[config.mk]
export PLATFORM = ihp-sg13g2
export DESIGN_NAME = perf_counters
export DESIGN_NICKNAME = d
export VERILOG_FILES = /design/src/rtl/perf_pkg.sv /design/src/rtl/perf_chan_cnt.sv /design/src/rtl/perf_counters.sv
export SDC_FILE = /design/constraint.sdc
export NUM_CORES = 1
export LEC_CHECK = 0
export ABC_AREA = 1
export ABC_CLOCK_PERIOD_IN_PS = 4400
export BUFFER_PORTS_ARGS = -buffer_cell sg13g2_buf_2
export CAP_MARGIN = 25
export CORE_ASPECT_RATIO = 1.75
export CORE_MARGIN = 25
export CORE_UTILIZATION = 66
export DETAILED_ROUTE_END_ITERATION = 8
export HOLD_SLACK_MARGIN = 0.02
export PLACE_DENSITY = 0.89
export SKIP_LAST_GASP = 1
export SLEW_MARGIN = 25
export SYNTH_ARGS = -nofsm -noshare
export SYNTH_HDL_FRONTEND = slang
export SYNTH_SLANG_ARGS = --single-unit
[constraint.sdc]
create_clock -name clk -period 4.4 [get_ports clk]
set_clock_uncertainty 0.15 [all_clocks]
set_input_delay 0.22 -clock clk [delete_from_list [all_inputs] [get_ports clk]]
set_output_delay 0.22 -clock clk [all_outputs]
set_load 0.01 [all_outputs]
[src/rtl/perf_pkg.sv]
// perf_pkg: FSM state type and channel mode constants shared by perf_counters and perf_chan_cnt
package perf_pkg;
  typedef enum logic [1:0] {IDLE = 2'd0, RUN = 2'd1, FROZEN = 2'd2} state_t;
  localparam logic MODE_LEVEL = 1'b0;
  localparam logic MODE_EDGE = 1'b1;
endpackage

[src/rtl/perf_chan_cnt.sv]
// perf_chan_cnt: one event channel (prev register, edge/level select, wrapping counter, sticky ovf); cnt_nxt is the post-edge value
module perf_chan_cnt
  import perf_pkg::*;
#(
  parameter int CNT_W = 32
) (
  input  logic             clk,
  input  logic             reset_n,
  input  logic             run,
  input  logic             clr,
  input  logic             evt,
  input  logic             mode,
  output logic [CNT_W-1:0] cnt,
  output logic [CNT_W-1:0] cnt_nxt,
  output logic             ovf
);
  logic prev_q, inc, ovf_d, ovf_q;
  logic [CNT_W-1:0] cnt_d, cnt_q;
  always_comb begin
    inc = run && !clr && (mode == MODE_EDGE ? evt && !prev_q : evt);
    cnt_d = clr ? '0 : cnt_q + CNT_W'(inc);
    ovf_d = !clr && (ovf_q || (inc && &cnt_q));
  end
  always_ff @(posedge clk) begin
    if (!reset_n) begin
      prev_q <= 1'b0;
      cnt_q <= '0;
      ovf_q <= 1'b0;
    end else begin
      prev_q <= evt;
      cnt_q <= cnt_d;
      ovf_q <= ovf_d;
    end
  end
  assign cnt = cnt_q;
  assign cnt_nxt = cnt_d;
  assign ovf = ovf_q;
endmodule

[src/rtl/perf_counters.sv]
// perf_counters: NUM_CH event counters plus a cycle counter under an IDLE/RUN/FROZEN FSM with registered readout; PERF_SNAPSHOT_EN adds shadow registers
module perf_counters
  import perf_pkg::*;
#(
  parameter int NUM_CH = 8,
  parameter int CNT_W = 32
) (
  input  logic                         clk,
  input  logic                         reset_n,
  input  logic [NUM_CH-1:0]            events,
  input  logic [NUM_CH-1:0]            edge_mode,
  input  logic                         start,
  input  logic                         stop,
  input  logic                         clear,
  input  logic                         snap,
  input  logic [$clog2(NUM_CH+1)-1:0]  rd_sel,
  output logic [CNT_W-1:0]             rd_data,
  output logic [NUM_CH:0]              ovf,
  output logic [1:0]                   state
);
  localparam int SEL_W = $clog2(NUM_CH + 1);
  state_t state_q, state_d;
  logic [NUM_CH:0] evt_all, mode_all;
  logic [NUM_CH:0][CNT_W-1:0] cnt, cnt_nxt, src;
  logic [CNT_W-1:0] rd_data_d, rd_data_q;
  assign evt_all = {1'b1, events};
  assign mode_all = {MODE_LEVEL, edge_mode};
  always_comb begin
    state_d = clear ? IDLE : stop ? (state_q == RUN ? FROZEN : state_q) : (start && state_q != RUN) ? RUN : state_q;
  end
  for (genvar c = 0; c <= NUM_CH; c++) begin : g_chan
    perf_chan_cnt #(.CNT_W(CNT_W)) u_chan (
      .clk(clk),
      .reset_n(reset_n),
      .run(state_q == RUN),
      .clr(clear),
      .evt(evt_all[c]),
      .mode(mode_all[c]),
      .cnt(cnt[c]),
      .cnt_nxt(cnt_nxt[c]),
      .ovf(ovf[c])
    );
  end
`ifdef PERF_SNAPSHOT_EN
  logic [NUM_CH:0][CNT_W-1:0] shadow_d, shadow_q;
  always_comb begin
    shadow_d = clear ? '0 : (snap || (state_q == RUN && state_d == FROZEN)) ? cnt_nxt : shadow_q;
  end
  always_ff @(posedge clk) begin
    if (!reset_n) shadow_q <= '0;
    else shadow_q <= shadow_d;
  end
  assign src = shadow_q;
`else
  logic unused_snap;
  assign unused_snap = snap ^ (^cnt_nxt);
  assign src = cnt;
`endif
  always_comb begin
    rd_data_d = '0;
    for (int i = 0; i <= NUM_CH; i++) rd_data_d = (rd_sel == SEL_W'(i)) ? src[i] : rd_data_d;
  end
  always_ff @(posedge clk) begin
    if (!reset_n) begin
      state_q <= IDLE;
      rd_data_q <= '0;
    end else begin
      state_q <= state_d;
      rd_data_q <= rd_data_d;
    end
  end
  assign rd_data = rd_data_q;
  assign state = state_q;
endmodule

==> results of run 1 <==
==> worst reg2reg max path, delay by kind of cell (launching register included) <==
family	cells	stage delay, ns
and+or+nand+nor	16	2.06
buffers and inverters	1	0.21
DFF	1	0.22
==> metal layers <==
layer / part of all wire / vias up
Metal1: - / 8159
Metal2: 0.49 / 7694
Metal3: 0.34 / 1092
Metal4: 0.17 / 19
Metal5: 0.00080 / -
==> flip-flops by register name, summed over array words and instances, names as in the netlist <==
register,cells
g_chan.u_chan.prev_q,8
g_chan.u_chan.ovf,9
rd_data,32
state,2
g_chan.u_chan.cnt,288
==> synthesized netlist by cell type, types with 39 or more instances <==
master / count
dfrbpq_1: 339
nor2_1: 378
o21ai_1: 42
nor2b_1: 48
nand2_1: 276
nand3_1: 63
buf_1: 127
nand4_1: 39
nor3_1: 239
a21oi_1: 112
inv_1: 314
a221oi_1: 49
==> through the flow <==
stage / instances / setup WS [ns]
finish: 2692 / 1.64
global route: 2692 / 1.38
CTS: 2692 / 1.67
detailed placement: 2623 / 1.67
global placement: 2623 / 1.76
floorplan: 2601 / 2.40
==> worst min-delay path by stage <==
stage | endpoint | cells after the start
after CTS | g_chan[4].u_chan.cnt[0] | 4
after detailed placement | g_chan[0].u_chan.ovf | 2
after floorplan | g_chan[0].u_chan.ovf | 2
final | g_chan[4].u_chan.cnt[0] | 4
after global placement | g_chan[1].u_chan.ovf | 2
after global routing | g_chan[4].u_chan.cnt[0] | 4
==> report_power, final <==
group	switching, mW	internal [mW]
clock	0.937	1.91
combinational	0.101	0.0268
sequential	0.00115	4.18
total	1.04	6.12
==> kinds of logic (layout without fill, tap and decap cells) <==
group,Yosys count,in the layout
other,1,339
AOI/OAI and AO/OA,231,231
and+or+nand+nor,1227,1227
DFF,339,339
buffers and inverters,451,542
xor gates and xnor gates,14,14
==> area by class of cell <==
type / count / area (um2)
Multi-Input combinational cell: 1472 / 13200
Inverter: 319 / 1750
Timing Repair Buffer: 165 / 1420
Fill cell: 2002 / 10600
Clock buffer: 58 / 2630
Tie cell: 339 / 2460
Sequential cell: 339 / 16600
==> repair_timing <==
| action | in CTS | in global routing |
|---|---|---|
| resized for setup | 0 | 0 |
| hold buffers | 11 | 0 |
| endpoints found under the hold margin | 10 | 0 |
==> flow_summary_export.csv, run 1 <==
group,metric,value,unit
timing,fin_crit,2.76,ns
critical_path,cp.arrival,2.76,ns
pwr,leakagePower,873,nW
timing,rsz0062_at_grt,"no",
floorplanning,dieHeight,344,um
logic_synthesis,ys_warn_count,1,
critical_path,crit_buf_inv,1,
critical_path,r2r_cells,17,
worst_hold_path,hp-start,"edge_mode[4]",
placement,dpl.hpwl,60200,um
clock_network,clk_pin_slew,0.02,ns
global_route,grt_pass1_vias,15900,
floorplanning,taps,0,
timing,max_freq,362,MHz
critical_path,cp_num_cells,17,
timing,drv_slew,0,
routing,route.metal4.wl,12900,um
global_route,metal3_usage,0.158,
logic_synthesis,synth_mux_area_frac,0,
critical_path,cpPeakStageDelay,0.26,ns
floorplanning,io_pins,69,
clock_network,cts_inserted_buffers,52,
logic_synthesis,synth_cells,2263,
timing,finalSetupTns,0,ns
critical_path,crit_start,"state[0]",
global_route,grt_max_degree,9,
clock_network,cts_tree,"done",
outcome,status,"finished, final reports clean",
global_route,track_usage,0.134,
global_route,antenna_found_initial,0,
routing,drtIter0Drc,1738,
run,cap_violations,0,
pwr,total_power,7.16,mW
timing,setup_viol,0,
routing,wl_metal3,26000,um
timing,finalHoldViolations,0,
clock_network,cts.htree.levels,3,
clock_network,clock_path_buffers,3,
logic_synthesis,post_synth_num_cell_types,33,
critical_path,r2r_start,"state[0]",
logic_synthesis,synth_compound_area_frac,0.0744,
floorplanning,placementRows,77,
global_route,grt_most_used_layer,"Metal2",
critical_path,rrSetupSlack,1.64,ns
clock_network,clkLatencyLatePin,0.28,ns
finish,drive_gt1_frac,0.0843,
floorplanning,dieArea,0.0748,mm2
critical_path,path_delay_family,"simple AND/OR/NAND/NOR gates",
timing,worst_pin_slew,0.408,ns
critical_path,endpoint_kind,"register",
finish,diodes,0,
critical_path,critical_path_class,"reg -> reg",
logic_synthesis,yosysTopAreaCellShare,0.511,
timing,whs,0.0886,ns
finish,final_util,0.782,
logic_synthesis,synthSimpleGateAreaFrac,0.325,
routing,drcViolationCount,0,
clock_network,cts.sinks,339,
routing,ant_nets,0,
critical_path,crit_top_cell,"nand2_1",
clock_network,postCtsSetupRepairBufs,0,
logic_synthesis,ys_seq_area_frac,0.511,
pwr,p_per_area,188,mW/mm2
clock_network,clockRootBuffer,"buf_16",
routing,vias_per_cell,6.30,
critical_path,cp.required,4.40,ns
routing,routedWlPerCell,28.2,um
routing,wl_metal2,36900,um
placement,place_congestion,0.592,
global_route,grt_overflow,0,
logic_synthesis,synth_largest_area_cell,"dfrbpq_1",
global_route,use_metal2,0.355,
logic_synthesis,synthFlopType,"dfrbpq_1",
logic_synthesis,ys_seq_elements,339,
routing,first_pass_iters,5,
pwr,peakVddDrop,0.00867,V
finish,final_common_cell,"nor2_1",
finish,nets,2714,
routing,vias,17000,
logic_synthesis,synth_area,0.0325,mm2
worst_hold_path,min_path_type,"in -> reg",
critical_path,crit_chain,"nand3_1, buf_1, nor2b_1, nand2_1, nor2b_2, nand2_2, nor2_2, nand2_1, nor2b_2, nand2_1, nor3_1, nand4_1, nor3_2, nand3_1, nand2_1, nand2_1, nor2b_1",
critical_path,cpMaxStageDelayCell,"nand4_1",
critical_path,crit_path_end,"g_chan[8].u_chan.cnt[31]",
timing,period_share,0.628,
floorplanning,initial_core_util,0.669,
critical_path,cp-start-kind,"register",
global_route,use_metal4,0.0506,
logic_synthesis,syn_avg_cell_area,14.4,um2
critical_path,reg2reg_to,"g_chan[8].u_chan.cnt[31]",
floorplanning,die_width,218,um
logic_synthesis,synth_xor_area_frac,0.00625,
finish,final_cell_mix,"378 x nor2_1, 339 x dfrbpq_1, 339 x tiehi",
timing,relSlewSlack,0.837,
placement,place_area,0.0352,mm2
routing,wirelength,75800,um
critical_path,crit_path_max_fanout,8,
finish,stdcell_area,0.0380,mm2
finish,area_growth,17.0,%
logic_synthesis,synth_comb_area_leader,"simple AND/OR/NAND/NOR gates",
placement,io_buffer_count,67,
global_route,grt_pass1_wl,113000,um
timing,drv_fanout,0,
floorplanning,core_area,0.0486,mm2
logic_synthesis,ys_top_cells_by_area,"dfrbpq_1 51%, nor2_1 8.4%, nor3_1 6.7%",
(Power assumes the default switching activity.)
==> run 2, diff against run 1 <==
ABC_CLOCK_PERIOD_IN_PS = 2800   (was 4400)
CORE_UTILIZATION = 61   (was 66)
PLACE_DENSITY = 0.83   (was 0.89)
clock period = 2.8 ns   (was 4.4 ns; I/O delays follow)
==> run 2 against run 1 <==
Against the previous run: total power up 57%; combinational power up 67%; register-to-register slack worse by 1.4 ns; cell area up 0.83%; setup slack worse by 1.5 ns; critical path depth up 2; sequential share of layout area down 0.36 points; flip-flop and latch count unchanged; global-route usage down 0.93 points; hold slack worse by 0.011 ns; largest cell class unchanged; highest routed layer unchanged.
==> flow_summary_export.csv, run 2 (synthesized netlist as in run 1, its figures left out) <==
group,metric,value,unit
critical_path,rrSetupSlack,0.22,ns
pwr,switching_share,0.146,
clock_network,clockRootBuffer,"buf_16",
timing,worst_pin_slew,0.418,ns
pwr,p_per_area,294,mW/mm2
placement,io_buffer_count,67,
finish,final_util,0.730,
pwr,power.share.sequential,0.583,
pwr,p_int,9.63,mW
floorplanning,taps,0,
worst_hold_path,worstHoldPathCells,5,
critical_path,cpPeakStageDelay,0.36,ns
placement,dpl.hpwl,61100,um
clock_network,cts_tree,"done",
global_route,grt_overflow,0,
floorplanning,dieHeight,355,um
clock_network,cts_inserted_buffers,52,
clock_network,clk_pin_slew,0.03,ns
routing,drcViolationCount,0,
timing,finalSetupTns,0,ns
finish,largest_reg_flops,288,
critical_path,critical_path_class,"in -> reg",
finish,layout.cells.non_filler,2718,
critical_path,cp.arrival,2.67,ns
finish,final_common_cell,"nor2_1",
global_route,grt_pass1_vias,15800,
pwr,peakVddDrop,0.00905,V
critical_path,path_delay_family,"simple AND/OR/NAND/NOR gates",
worst_hold_path,min_to,"g_chan[1].u_chan.cnt[0]",
placement,placedCellCount,2633,
routing,wirelength,76200,um
clock_network,cts.sinks,339,
finish,drive_gt1_frac,0.0843,
placement,place_area,0.0353,mm2
pwr,pwr-share-clk,0.398,
global_route,track_usage,0.124,
finish,fillCellCount,2375,
critical_path,cp-start-kind,"primary input",
clock_network,cts.htree.levels,3,
routing,vias,16800,
routing,first_pass_iters,5,
placement,place_congestion,0.584,
pwr,leakagePower,1080,nW
timing,drv_slew,0,
critical_path,crit_chain,"dlygate4sd3_1, buf_2, inv_2, nand3_1, buf_1, nor2_2, nand2_1, nor2b_2, nand2_1, nor2b_2, nand2_2, nor3_2, nand4_1, nor2_1, and2_1, nand2_2, nor2_2, nand3_1, a21oi_1",
timing,setup_viol,0,
run,cap_violations,0,
routing,routedWlPerCell,28.0,um
timing,fin_crit,2.67,ns
outcome,status,"finished, final reports clean",
finish,diodes,0,
timing,relSlewSlack,0.833,
global_route,grt_max_degree,9,
critical_path,r2r_cells,16,
routing,ant_nets,0,
critical_path,reg2reg_to,"g_chan[5].u_chan.ovf",
finish,nets,2740,
timing,finalHoldViolations,0,
timing,whs,0.0775,ns
floorplanning,core_area,0.0525,mm2
floorplanning,placementRows,80,
worst_hold_path,min_path_type,"in -> reg",
critical_path,crit_buf_inv,4,
routing,route.metal4.wl,11100,um
floorplanning,initial_core_util,0.619,
critical_path,endpoint_kind,"register",
routing,vias_per_cell,6.20,
finish,area_growth,18.0,%
worst_hold_path,hp-start,"edge_mode[1]",
critical_path,crit_path_max_fanout,4,
floorplanning,dieArea,0.0798,mm2
global_route,antenna_found_initial,0,
critical_path,cpMaxStageDelayCell,"dlygate4sd3_1",
timing,drv_fanout,0,
global_route,grt_pass1_wl,113000,um
critical_path,r2r_start,"state[0]",
timing,setup_slack,0.133,ns
placement,pre_cts_slack,0.232,ns
floorplanning,die_width,225,um
pwr,total_power,11.3,mW
pwr,comb_power_share,0.019,
finish,final_cell_mix,"378 x nor2_1, 339 x dfrbpq_1, 339 x tiehi",
routing,wl_metal2,38000,um
floorplanning,io_pins,69,
clock_network,clock_path_buffers,3,
timing,period_share,0.952,
pwr,net-switching-power,1.64,mW
timing,max_freq,375,MHz
clock_network,clkLatencyLatePin,0.28,ns
finish,stdcell_area,0.0384,mm2
critical_path,cp.required,2.80,ns
routing,drtIter0Drc,1659,
routing,wl_metal3,27000,um
## run 2: changes by cell type in the layout (fill, tap and decap cells not counted), sizes merged
cell	change
dlygate4sd3	+13
buf	+13
## run 2: cell type report
type,instances,area (um2),share of cell area
inverters,319,1750,0.0455
repair buffers,191,1740,0.0453
clock buffers,58,2630,0.0686
multi-input cells,1472,13200,0.343
flip-flops and latches,339,16600,0.433
tie cells,339,2460,0.0641
## run 2: layer usage
metal,share of wire,track usage,vias up
Metal1,-,-,8185
Metal2,0.50,0.331,7645
Metal3,0.36,0.152,986
Metal4,0.15,0.0375,32
Metal5,0.0014,0,-
## run 2: repair_timing
action                                  in CTS  in global routing
hold buffers                                24                  0
setup buffers                                0                  3
hold endpoints to repair                    18                  0
endpoints found under the setup margin       0                  8
gates resized for setup                      0                  2
## run 2: worst reg2reg max path: stages, from the launching register on
cell and delay (ns):
dfrbpq_1 0.23, nand3_1 0.20, buf_1 0.13, nor2_2 0.07, nand2_1 0.09, nor2b_2 0.10
nand2_1 0.11, nor2b_2 0.11, nand2_2 0.12, nor3_2 0.22, nand4_1 0.24, nor2_1 0.16
and2_1 0.16, nand2_2 0.09, nor2_2 0.10, nand3_1 0.11, a21oi_1 0.09
## run 2: power groups by stage
stage | Sequential [mW] | Combinational (mW) | Clock, mW
3_3_place_gp | 6.62 | 0.175 | 0
3_5_place_dp | 6.62 | 0.178 | 0
5_1_grt | 6.57 | 0.237 | 4.66
2_1_floorplan | 6.62 | 0.117 | 0
6_report | 6.57 | 0.214 | 4.49
4_1_cts | 6.57 | 0.198 | 4.49
## run 2: how the worst max path moves through the flow
stage | start | to | slack (ns) | cells past startpoint
after global routing | clear | g_chan[5].u_chan.ovf | -0.02 | 19
after CTS | clear | g_chan[3].u_chan.cnt[31] | 0.18 | 22
after floorplan | state[0] | g_chan[3].u_chan.cnt[31] | 0.80 | 20
after global placement | clear | g_chan[3].u_chan.cnt[31] | 0.35 | 21
after detailed placement | state[0] | g_chan[3].u_chan.cnt[31] | 0.23 | 19
final | clear | g_chan[5].u_chan.ovf | 0.13 | 19
